## src/rtl/ct_butterfly_addsub.sv

```systemverilog
// ct_butterfly_addsub: modular add/sub back end of a Cooley-Tukey butterfly.
// The top operand a is delayed to line up with the multiplier result bw.
// The block then registers (a + bw) mod q and (a - bw) mod q.
// A pair counter flags the last butterfly of each layer.
//
// Ports:
//   clk       in   clock, rising edge
//   rst       in   synchronous active-high reset
//   valid_in  in   a_in valid; matching b enters the multiplier this cycle
//   a_in      in   top operand, [0, q-1]
//   bw_in     in   multiplier result, MUL_LAT cycles after valid_in
//   sum_out   out  (a + bw) mod q
//   diff_out  out  (a - bw) mod q
//   valid_out out  sum_out/diff_out valid
//   last_out  out  N_PAIRS-th output of a layer
module ct_butterfly_addsub #(
    parameter int data_width = 12,
    parameter int q          = 3329,
    parameter int MUL_LAT    = 3,
    parameter int N_PAIRS    = 256
) (
    input  logic                  clk,
    input  logic                  rst,
    input  logic                  valid_in,
    input  logic [data_width-1:0] a_in,
    input  logic [data_width-1:0] bw_in,
    output logic [data_width-1:0] sum_out,
    output logic [data_width-1:0] diff_out,
    output logic                  valid_out,
    output logic                  last_out
);

    localparam int CW = (N_PAIRS > 1) ? $clog2(N_PAIRS) : 1;
    localparam logic [data_width:0] QX = (data_width + 1)'(q);
    localparam logic [CW-1:0] CNT_LAST = CW'(N_PAIRS - 1);

    logic [data_width-1:0] a_sr [MUL_LAT];
    logic [MUL_LAT-1:0]    v_sr;
    logic [data_width-1:0] a_d;
    logic                  v_d;
    logic [CW-1:0]         cnt;

    logic [data_width:0]   s;
    logic [data_width:0]   d;
    logic [data_width-1:0] sum_n;
    logic [data_width-1:0] diff_n;

    assign a_d = a_sr[MUL_LAT-1];
    assign v_d = v_sr[MUL_LAT-1];

    // Delay line for {valid, a}, matched to the multiplier latency.
    always_ff @(posedge clk) begin
        if (rst) begin
            v_sr <= '0;
            for (int i = 0; i < MUL_LAT; i++) begin
                a_sr[i] <= '0;
            end
        end else begin
            v_sr[0] <= valid_in;
            a_sr[0] <= a_in;
            for (int i = 1; i < MUL_LAT; i++) begin
                v_sr[i] <= v_sr[i-1];
                a_sr[i] <= a_sr[i-1];
            end
        end
    end

    // One conditional correction suffices because both operands are < q.
    // The difference's top bit acts as the sign of the 13-bit result.
    always_comb begin
        s = {1'b0, a_d} + {1'b0, bw_in};
        d = {1'b0, a_d} - {1'b0, bw_in};
        if (s >= QX) begin
            sum_n = data_width'(s - QX);
        end else begin
            sum_n = data_width'(s);
        end
        if (d[data_width]) begin
            diff_n = data_width'(d + QX);
        end else begin
            diff_n = data_width'(d);
        end
    end

    always_ff @(posedge clk) begin
        if (rst) begin
            sum_out   <= '0;
            diff_out  <= '0;
            valid_out <= 1'b0;
            last_out  <= 1'b0;
            cnt       <= '0;
        end else begin
            valid_out <= v_d;
            last_out  <= v_d && (cnt == CNT_LAST);
            if (v_d) begin
                sum_out  <= sum_n;
                diff_out <= diff_n;
                if (cnt == CNT_LAST) begin
                    cnt <= '0;
                end else begin
                    cnt <= cnt + CW'(1);
                end
            end
        end
    end

endmodule

```

## config.mk

```make
export PLATFORM = ihp-sg13g2
export DESIGN_NAME = ct_butterfly_addsub
export DESIGN_NICKNAME = d
export VERILOG_FILES = /design/src/rtl/ct_butterfly_addsub.sv
export SDC_FILE = /design/constraint.sdc
export NUM_CORES = 1
export LEC_CHECK = 0
export BUFFER_PORTS_ARGS = -buffer_cell sg13g2_buf_2
export CAP_MARGIN = 15
export CORE_ASPECT_RATIO = 1.2
export CORE_UTILIZATION = 50
export CTS_BUF_LIST = sg13g2_buf_4
export DETAILED_ROUTE_END_ITERATION = 10
export MAX_ROUTING_LAYER = Metal4
export PLACE_DENSITY = 0.66
export REMOVE_ABC_BUFFERS = 1
export SYNTH_ARGS = -nofsm -noshare
export SYNTH_HDL_FRONTEND = slang
export SYNTH_SLANG_ARGS = --single-unit
```

## constraint.sdc

```tcl
create_clock -name clk -period 3.3 [get_ports clk]
set_input_delay 0.165 -clock clk [delete_from_list [all_inputs] [get_ports clk]]
set_output_delay 0.165 -clock clk [all_outputs]
set_load 0.005 [all_outputs]
```

==> After elaboration in Yosys (flattened, before gate mapping) <==
Memory sizes are Yosys's and may differ from the RTL's.
Cells that the tools add are included.
{ "totals": {"reg_bits": 37, "ram_bits": 36, "input_bits": 27, "output_inout_bits": 26, "wordCells": 27, "memories": 1} }
{ "memory_table": {"columns": ["memory", "words", "width", "read_ports", "rd_clocked_by_memory_dff", "wr", "line", "source"], "rows": [
  ["a_sr", 3, 12, 3, 0, 3, "37", "logic [data_width-1:0] a_sr [MUL_LAT];"]
]} }
{ "op_classes": {"addsub": 5, "magnitude_cmp": 1, "n_eq_ne": 1, "n_mux": 9, "bitwise_logic": 3, "n_reduce_logical": 1} }
{ "ops": {"columns": ["operator", "n"], "rows": [
  ["12-bit two-way mux", 5],
  ["12-bit by 12-bit adder with 13-bit output", 1],
  ["13-bit by 12-bit greater-or-equal comparator with 1-bit output, second input constant", 1],
  ["12-bit by 12-bit subtractor with 13-bit output", 1],
  ["12-bit adder, second input constant", 1],
  ["12-bit subtractor, second input constant", 1],
  ["8-bit by 1-bit adder with 8-bit output, second input constant", 1],
  ["8-bit == test, second input constant", 1],
  ["8-bit two-way mux", 1],
  ["1-bit two-way mux", 3],
  ["1-bit OR", 3],
  ["1-bit logical AND", 1]
]} }

==> Depth between registers and ports, before layout <==
Gate-level depths: netlist (run 1).
{ "logic_depth": {"depth_word": 3, "ltp_mapped": 17, "depth_no_buf": 13} }

==> Worst setup path after synthesis (run 1) <==
Ideal clock, no wire load.
{ "synth_path": {"path_type": "register to register", "startpoint": "memory a_sr[2][5], in the netlist a_sr[0][29]", "endpoint": "register sum_out[2]", "setup_ns": 0.121, "t_arrival_ns": 2.228, "t_required_ns": 3.179, "setup_slack_ns": 0.951, "path_stages_with_launch": 16, "path_buffers": 2, "synth_period_minus_slack_ns": 2.349, "path_cell_list": "dfrbpq_1 buf_8 xnor2_1 nand3b_1 and3_1 a221oi_1 a22oi_1 or3_1 xor2_1 or4_1 o21ai_1 buf_4 and2_1 mux2_1 and4_1 or3_1"} }
{ "synth_lines": {"columns": ["item", "line", "source"], "rows": [
  ["start: declaration", "37", null],
  ["end signal: assignment", "96", "sum_out <= sum_n;"],
  ["end: declaration", "27", "output logic [data_width-1:0] sum_out,"]
]} }

==> flow_summary.yaml, run 1 <==
setup_path:
  cp_max_fo: 8
  worstPathArrival_ns: 3.09
  worstSetupEndpointType: "flip-flop"
  reg2reg_depth: 14
  worstSetupPathType: "reg2reg"
  worstSetupStartpointType: "flip-flop"
  critPathRequiredTime_ns: 3.48
die:
  initial_core_util_pct: 51.65
  core_um2: 17580
  io_pins: 53
  die_x_um: 158.0
  dieArea_um2: 28860
  tap_cells: 0
  fp-row-count: 38
  die-height_um: 182.6
clocking:
  cts_inserted_buffers: 17
  clkTransAtPathRegs_ns: 0.05
  clockBufferDepth: 2
  clk_latency_ns: 0.29
  clock_sinks: 73
  postCtsSetupBuffers: 0
  root_buffer: "buf_4"
  cts_tree: "done"
  htreeDepth: 4
routing:
  ant_nets: 0
  vias: 4301
  wl_per_cell_um: 21.47
  drc: 0
  dr_wl_metal3_um: 6194
  first_pass_iters: 4
  wirelength_um: 16130
  wl_metal2_um: 9302
  wl_metal4_um: 629
  drt_iter0_drc: 278
  vias_per_cell: 5.727
worst_hold_path:
  hold_class: "in2reg"
  hold_path_depth: 2
logic_synthesis:
  synth_ff_type: "dfrbpq_1"
  synthCells: 610
  synth.distinct_cells: 38
  syn_area_per_cell_um2: 14.89
  ys_ff_latch: 73
  yosys_warnings: 2
  seq_area_frac_synth_pct: 39.38
  synthesis.area_um2: 9081
  synth_area_leaders: "dfrbpq_1 39%, nor2b_1 6.3%, nor2_1 5.2%"
  netlist.area_leader.share_pct: 39.38
  yosys.area.top_type: "dfrbpq_1"
power:
  combPwrFrac_pct: 11.5
  p_per_area_nw_per_um2: 184.2
  p_sw_w: 0.0003395
  p_int_w: 0.001512
  power_w: 0.001852
  seq_power_share_pct: 66.5
  ir_drop_v: 0.004742
  p_leak_nw: 502.5
  switching_share_pct: 18.33
  pwr-share-clk_pct: 22.0
timing:
  drv_fanout: 1
  fin_skew_ns: 0.009477
  fin_crit_sh_pct: 88.27
  finalSetupViolCount: 0
  setup-tns-final_ns: 0
  slew_headroom_pct: 83.67
  clock.fmax_mhz: 343.3
  min_period_ns: 2.913
  report.final.slew_viol_count: 0
  tightestPinTransition_ns: 0.4095
  final_hold_viol_count: 0
  rsz0062_at_grt: "no"
finish:
  area_growth_pct: 10.71
  fin_cells: 751
  nFillCells: 1032
  layout-drive-gt1-share_pct: 11.05
  final_nets: 773
  fin_util_pct: 57.18
  diodes: 0
global_routing:
  grt_pass1_vias: 4349
  grt_first_pass_wirelength_um: 26500
  grt_max_degree: 17
  overflow: 0
  antenna_found_initial: 0
  grt.total_usage_pct: 10.87
flow_run:
  drv_cap: 0
outcome:
  violations: "fanout limit"
  outcome: "finished, violations left"
placed_design:
  portBuffers: 52
  placed_cells: 715
  post-dp-hpwl_um: 12830
  gp_congestion: 0.6022
==> flip-flops by register name, indices dropped and copies added, names as in the netlist <==
register,count
a_sr,36
valid_out,1
cnt,8
v_sr,3
last_out,1
sum_out,12
diff_out,12
==> per-layer routing <==
layer   up-vias  GRT usage [%]  share of wire (%)
Metal1     2320              -                  -
Metal2     1865          20.94                 58
Metal3      116          11.22                 38
Metal4        0         0.3657                3.9
Metal5        -              -                  0
==> power by group through the flow <==
stage	registers [W]	clock network, W	logic (W)
finish	0.00123	0.000407	0.000212
global route	0.00123	0.000459	0.000238
CTS	0.00123	0.000427	0.000203
detailed placement	0.00125	0	0.000202
global placement	0.00125	0	0.000199
floorplan	0.00125	0	0.000132
==> cell usage after synthesis (2+ instances only) <==
cell type and count:
nor4_1 3, a21oi_2 2, nand3_1 13, nor2_1 65, and4_1 3, and3_1 4
a22oi_1 7, xnor2_1 32, nand2_1 39, a21oi_1 41, or4_1 3, a21o_1 13
buf_4 8, or3_1 4, buf_8 16, or2_1 9, o21ai_1 45, and2_1 21
buf_2 5, a221oi_1 18, or2_2 5, inv_1 20, nand4_1 7, nor2b_1 63
nand3b_1 7, dfrbpq_1 73, mux2_1 10, nor3_1 23, and4_2 2, nand2b_1 15
xor2_1 7, buf_1 21
==> final cells by class <==
type,instances,area [um2],share of cell area (%)
clock inverters,7,38.10,0.3790
flip-flops and latches,73,3576,35.57
tie cells,73,529.8,5.270
repair buffers,96,901.8,8.969
clock buffers,17,246.8,2.454
multi-input cells,465,4652,46.27
inverters,20,108.9,1.083
==> worst max-delay path, stage by stage, from the launching register on <==
cell and delay, ns:
dfrbpq_1 0.24, nand3_1 0.18, a221oi_1 0.18, buf_1 0.20, a21oi_2 0.13, o21ai_1 0.06
nand4_1 0.22, nand3_1 0.21, a221oi_1 0.13, or4_1 0.24, o21ai_1 0.35, nand3b_1 0.27
mux2_1 0.18, o21ai_1 0.12, a21oi_2 0.08
==> what timing repair did <==
item,CTS,global route
gates resized for setup,0,0
hold buffers,1,11
hold endpoints to repair,1,11
==> through the flow <==
stage | setup slack [ns] | hold slack [ns] | area, um2
finish | 0.3873 | 0.02384 | 10050
global route | 0.05319 | 0.00003808 | 10050
CTS | 0.4127 | 0.001183 | 9874
detailed placement | 0.4052 | 0.2483 | 9573
global placement | 0.5023 | 0.2472 | 9573
floorplan | 0.6541 | 0.2177 | 8867
==> placed cells by master, fill, tap and decap left out, drive strengths merged, types with 10 or more instances in the layout <==
cell and n:
buf 101, dfrbpq 73, tiehi 73, nor2 65, nor2b 64, o21ai 45
a21oi 43, nand2 39, xnor2 32, inv 27, nor3 24, and2 21
a221oi 18, nand2b 16, or2 14, a21o 13, nand3 13, dlygate4sd3 12
mux2 10
==> path summary, 6_finish.rpt <==
| check | slack (ns) | startpoint | end |
|---|---|---|---|
| worst max-delay path | 0.39 | a_sr[0][24] | sum_out[4] |
| worst min-delay path | 0.02 | a_in[7] | a_sr[0][7] |
| worst max register to register | 0.39 | a_sr[0][24] | sum_out[4] |
| worst min register to register | 0.25 | a_sr[0][14] | a_sr[0][26] |
==> kinds of logic after synthesis <==
group,share of synthesized area (%)
AND/OR/NAND/NOR,28.55
AO/OA/AOI/OAI,14.44
flip-flops,39.38
buffers and inverters,9.311
XOR/XNOR,6.234
multiplexers,1.998
other,0.07992
Power figures use the tool's default switching activity.
==> inputs of run 2 (changes only) <==
==> constraint.sdc (replaced) <==
create_clock -name clk -period 3.3 [get_ports clk]
set_input_delay 0.33 -clock clk [delete_from_list [all_inputs] [get_ports clk]]
set_output_delay 0.33 -clock clk [all_outputs]
set_load 0.005 [all_outputs]
==> run 2 against run 1 <==
  * The run still ends with fanout limit unresolved
  * Final cell count shrank 1.6%
  * Worst setup slack got worse by 0.079 ns
  * Utilization fell by 1.1 points
  * Critical path depth is the same
  * Register-to-register slack worse by 0.08 ns
  * Die area stayed put
  * Sequential power about the same
  * Combinational power down 4%
  * Fmax down 2.6%
  * First-iteration DRC count increased by 8.6%
  * Critical endpoint unchanged
  * Largest power group unchanged
==> flow_summary.yaml, run 2 (same netlist as run 1, synthesis figures left out) <==
flow_run:
  drv_cap: 0
clocking:
  postCtsSetupBuffers: 0
  cts_tree: "done"
  cts_inserted_buffers: 17
  clockBufferDepth: 2
  post_cts_resized: 0
  clk_latency_ns: 0.29
  root_buffer: "buf_4"
  clkTransAtPathRegs_ns: 0.05
  clock_sinks: 73
  cts_hold_buf: 0
  htreeDepth: 4
routing:
  vias_per_cell: 5.671
  first_pass_iters: 4
  wl_per_cell_um: 21.29
  ant_nets: 0
  drc: 0
  vias: 4191
  drt_iter0_drc: 302
  wirelength_um: 15740
setup_path:
  worst_path_max_delay_cell: "o21ai_1"
  critPathRequiredTime_ns: 3.47
  worstSetupEndpointType: "flip-flop"
  worstSetupPathType: "reg2reg"
  worstPathArrival_ns: 3.17
  worstSetupStartpointType: "flip-flop"
  critical_path.top_delay_family: "simple AND/OR/NAND/NOR gates"
  worstPathCellList: "buf_1 > nor2b_2 > or2_1 > nor3_1 > nor4_1 > nand4_1 > nand3_1 > a221oi_1 > or4_1 > o21ai_1 > nand3b_1 > mux2_1 > o21ai_1 > a21oi_2"
  critical_path_buf_inv_count: 1
  cpMostUsedCell: "o21ai_1"
  cp_max_fo: 8
  slowest_delay_ns: 0.34
die:
  io_pins: 53
  fp-row-count: 38
  die_x_um: 158.0
  core_um2: 17580
  initial_core_util_pct: 51.65
  die-height_um: 182.6
  tap_cells: 0
  dieArea_um2: 28860
global_routing:
  antenna_found_initial: 0
  grt_max_degree: 17
  grt.total_usage_pct: 10.49
  overflow: 0
  grt_pass1_vias: 4165
  grt_first_pass_wirelength_um: 25280
timing:
  fin_skew_ns: 0.01049
  report.final.slew_viol_count: 0
  final_hold_viol_count: 0
  drv_fanout: 1
  fin_crit_sh_pct: 90.67
  rsz0062_at_grt: "no"
  clock.fmax_mhz: 334.2
  min_period_ns: 2.992
  slew_headroom_pct: 83.38
  finalSetupViolCount: 0
  tightestPinTransition_ns: 0.4166
  setup-tns-final_ns: 0
finish:
  final_nets: 761
  largest-register: "a_sr"
  diodes: 0
  fin_util_pct: 56.06
  largestRegisters: "a_sr x36, diff_out x12, sum_out x12"
  area_growth_pct: 8.531
  nFillCells: 1031
  largest_reg_flops: 36
  multiInputGateArea_um2: 4652
  regArea_um2: 3576
  layout_common_cells: "73 x dfrbpq_1, 73 x tiehi, 65 x nor2_1"
  layout-drive-gt1-share_pct: 11.10
outcome:
  outcome: "finished, violations left"
  violations: "fanout limit"
power:
  p_per_area_nw_per_um2: 186.8
  ir_drop_v: 0.002490
  p_leak_nw: 517.0
placed_design:
  gp_congestion: 0.5944
  post-dp-hpwl_um: 12440
  portBuffers: 52
worst_hold_path:
  hold_class: "in2reg"
[run 2: worst reg2reg max path, stage by stage (launching register included)]
cell	delay [ns]
dfrbpq_1	0.22
buf_1	0.16
nor2b_2	0.18
or2_1	0.18
nor3_1	0.06
nor4_1	0.20
nand4_1	0.30
nand3_1	0.22
a221oi_1	0.13
or4_1	0.24
o21ai_1	0.34
nand3b_1	0.27
mux2_1	0.18
o21ai_1	0.11
a21oi_2	0.08
[run 2: path summary, 6_finish.rpt]
check | from | endpoint | slack [ns] | cells past startpoint
setup / recovery | a_sr[0][30] | sum_out[4] | 0.31 | 14
hold / removal | a_in[10] | a_sr[0][10] | 0.19 | 2
setup reg to reg | a_sr[0][30] | sum_out[4] | 0.31 | 14
hold reg to reg | a_sr[0][14] | a_sr[0][26] | 0.25 | 1
[run 2: stage by stage]
| stage | std cells | power, W | setup slack (ns) | instance area, um2 | hold slack (ns) |
|---|---|---|---|---|---|
| floorplan | 631 | 0.001380 | 0.5975 | 8867 | 0.2432 |
| CTS | 739 | 0.001859 | 0.3613 | 9856 | 0.1687 |
| detailed placement | 715 | 0.001448 | 0.2188 | 9571 | 0.2478 |
| finish | 739 | 0.001841 | 0.3080 | 9856 | 0.1909 |
| global route | 739 | 0.001921 | 0.01055 | 9856 | 0.1475 |
| global placement | 715 | 0.001445 | 0.2471 | 9571 | 0.2475 |
[run 2: power breakdown]
group	internal, W	switching, W
registers	0.00122	0.00000788
logic	0.0000860	0.000116
clock network	0.000194	0.000212
[run 2: layout make-up]
cell class                      count  area share, %
Multi-Input combinational cell    465          47.20
Sequential cell                    73          36.28
Timing Repair Buffer               84          7.143
Tie cell                           73          5.376
Clock buffer                       17          2.504
Inverter                           20          1.105
Clock inverter                      7         0.3866
[run 2: metal layers]
layer | wire (um) | track usage (%) | share of wire, %
Metal4 | 514 | 0.07620 | 3.3
Metal3 | 6267 | 11.41 | 40
Metal5 | 0 | - | 0
Metal2 | 8953 | 19.77 | 57
==> inputs of run 3 (changes only) <==
--- a/config.mk
+++ b/config.mk
@@ -5,7 +5,7 @@
 export SDC_FILE = /design/constraint.sdc
 export NUM_CORES = 1
 export LEC_CHECK = 0
-export BUFFER_PORTS_ARGS = -buffer_cell sg13g2_buf_2
+export BUFFER_PORTS_ARGS = -buffer_cell sg13g2_buf_4
 export CAP_MARGIN = 15
 export CORE_ASPECT_RATIO = 1.2
 export CORE_UTILIZATION = 50
@@ -13,6 +13,7 @@
 export DETAILED_ROUTE_END_ITERATION = 10
 export MAX_ROUTING_LAYER = Metal4
 export PLACE_DENSITY = 0.66
+export RECOVER_POWER = 50
 export REMOVE_ABC_BUFFERS = 1
 export SYNTH_ARGS = -nofsm -noshare
 export SYNTH_HDL_FRONTEND = slang
==> run 3 against run 2 <==
  * The flow still finishes with violations (fanout limit)
  * Sequential cell count unchanged
  * Register-to-register slack better by 0.08 ns
  * Clock power about the same
  * Non-clock buffer count rose by 2
  * Final area increased by 2.9%
  * Combinational power is 6% higher
  * Final cell count up 0.27%
  * Largest power group unchanged
  * Highest routed layer unchanged
==> flow_summary.yaml, run 3 (same netlist as run 1, synthesis figures left out) <==
outcome:
  outcome: "finished, violations left"
  violations: "fanout limit"
finish:
  largest_reg_flops: 36
  area_growth_pct: 11.73
  largest-register: "a_sr"
  nFillCells: 1006
  layout_common_cells: "73 x dfrbpq_1, 73 x tiehi, 65 x nor2_1"
  final_nets: 763
  layout-drive-gt1-share_pct: 9.717
  diodes: 0
  largestRegisters: "a_sr x36, diff_out x12, sum_out x12"
clocking:
  clkTransAtPathRegs_ns: 0.05
  clock_sinks: 73
  root_buffer: "buf_4"
  cts_hold_buf: 0
  htreeDepth: 4
  clockBufferDepth: 2
  postCtsSetupBuffers: 0
  cts_tree: "done"
  clk_latency_ns: 0.29
  post_cts_resized: 0
  cts_inserted_buffers: 17
placed_design:
  portBuffers: 52
  gp_congestion: 0.6532
  post-dp-hpwl_um: 13220
  dp_slack_ns: 0.3062
setup_path:
  regToRegStartpoint: "a_sr[0][29]"
  r2r_slack_ns: 0.39
  critPathRequiredTime_ns: 3.47
  worstPathArrival_ns: 3.08
  worstSetupStartpointType: "flip-flop"
  worstSetupPathType: "reg2reg"
  reg2reg_depth: 15
  worstSetupEndpointType: "flip-flop"
  cp_max_fo: 8
  r2r_end: "sum_out[4]"
timing:
  finalWorstSetupSlack_ns: 0.3884
  drv_fanout: 1
  setup-tns-final_ns: 0
  min_period_ns: 2.912
  fin_skew_ns: 0.01151
  clock.fmax_mhz: 343.4
  finalSetupViolCount: 0
  fin_crit_sh_pct: 88.23
  slew_headroom_pct: 84.06
  report.final.slew_viol_count: 0
  final_hold_viol_count: 0
  tightestPinTransition_ns: 0.3997
  rsz0062_at_grt: "no"
worst_hold_path:
  hold_end: "a_sr[0][8]"
  hold_path_depth: 2
  worstHoldStart: "a_in[8]"
  hold_class: "in2reg"
routing:
  wl_per_cell_um: 22.37
  first_pass_iters: 5
  vias_per_cell: 5.831
  vias: 4321
  drt_iter0_drc: 291
  wirelength_um: 16570
  ant_nets: 0
  drc: 0
global_routing:
  grt.total_usage_pct: 10.95
  grt_util_metal3_pct: 11.27
  grtUsagemetal2_pct: 21.15
  grt_first_pass_wirelength_um: 26520
  grt_pass1_vias: 4268
  busiest_layer: "Metal2"
  grt_max_degree: 17
  overflow: 0
  antenna_found_initial: 0
  grt_use_metal4_pct: 0.3505
flow_run:
  drv_cap: 0
power:
  p_per_area_nw_per_um2: 182.8
  p_leak_nw: 504.7
  ir_drop_v: 0.002816
die:
  die-height_um: 182.6
  die_x_um: 158.0
  initial_core_util_pct: 51.65
  io_pins: 53
  dieArea_um2: 28860
  tap_cells: 0
  core_um2: 17580
  fp-row-count: 38
-- run 3: cell types whose count changed in the layout (fill, tap and decap cells not counted) --
cell | before | now
dlygate4sd2_1 | 0 | 9
buf_2 | 52 | 0
buf_4 | 17 | 59
buf_1 | 32 | 35
-- run 3: per-layer routing --
metal / up-vias / wire (um)
Metal5: - / 0
Metal4: 0 / 768
Metal1: 2297 / -
Metal3: 136 / 6512
Metal2: 1888 / 9293
-- run 3: layout make-up --
cell class,instances,area [um2],share of cell area (%)
sequential,73,3576,35.25
multi-input combinational,465,4652,45.85
timing repair buffer,86,994.3,9.800
inverter,20,108.9,1.073
clock inverter,7,38.10,0.3755
clock buffer,17,246.8,2.432
tie,73,529.8,5.222
-- run 3: worst max path at each step --
stage | startpoint | end
5_1_grt | a_sr[0][29] | sum_out[2]
6_report | a_sr[0][29] | sum_out[4]
4_1_cts | a_sr[0][29] | sum_out[9]
3_3_place_gp | bw_in[0] | sum_out[9]
2_1_floorplan | bw_in[0] | sum_out[4]
3_5_place_dp | bw_in[0] | sum_out[9]
-- run 3: per-stage QoR --
step / instances / util, % / area (um2) / power [W] / hold WS, ns
floorplan: 631 / - / 8867 / 0.001380 / 0.2432
detailed placement: 717 / 56.13 / 9869 / 0.001462 / 0.2478
finish: 741 / 57.71 / 10150 / 0.001855 / 0.1898
CTS: 741 / 57.75 / 10150 / 0.001875 / 0.1688
global placement: 717 / 56.13 / 9869 / 0.001458 / 0.2473
global route: 741 / 57.71 / 10150 / 0.001933 / 0.1366
-- run 3: power breakdown --
group / switching [W] / internal, W / total [W]
registers: 0.00000769 / 0.00122 / 0.00123
logic: 0.000121 / 0.0000957 / 0.000216
clock network: 0.000212 / 0.000194 / 0.000406
-- run 3: critical path, stage by stage (launching register included) --
cell      delay [ns]
dfrbpq_1        0.19
buf_1           0.16
buf_1           0.20
nor3_1          0.09
nor3_1          0.14
nor3_1          0.09
o21ai_1         0.22
a22oi_1         0.14
or3_1           0.19
xor2_1          0.14
or4_1           0.25
o21ai_1         0.32
nand3b_1        0.28
mux2_1          0.19
o21ai_1         0.11
a21oi_2         0.08
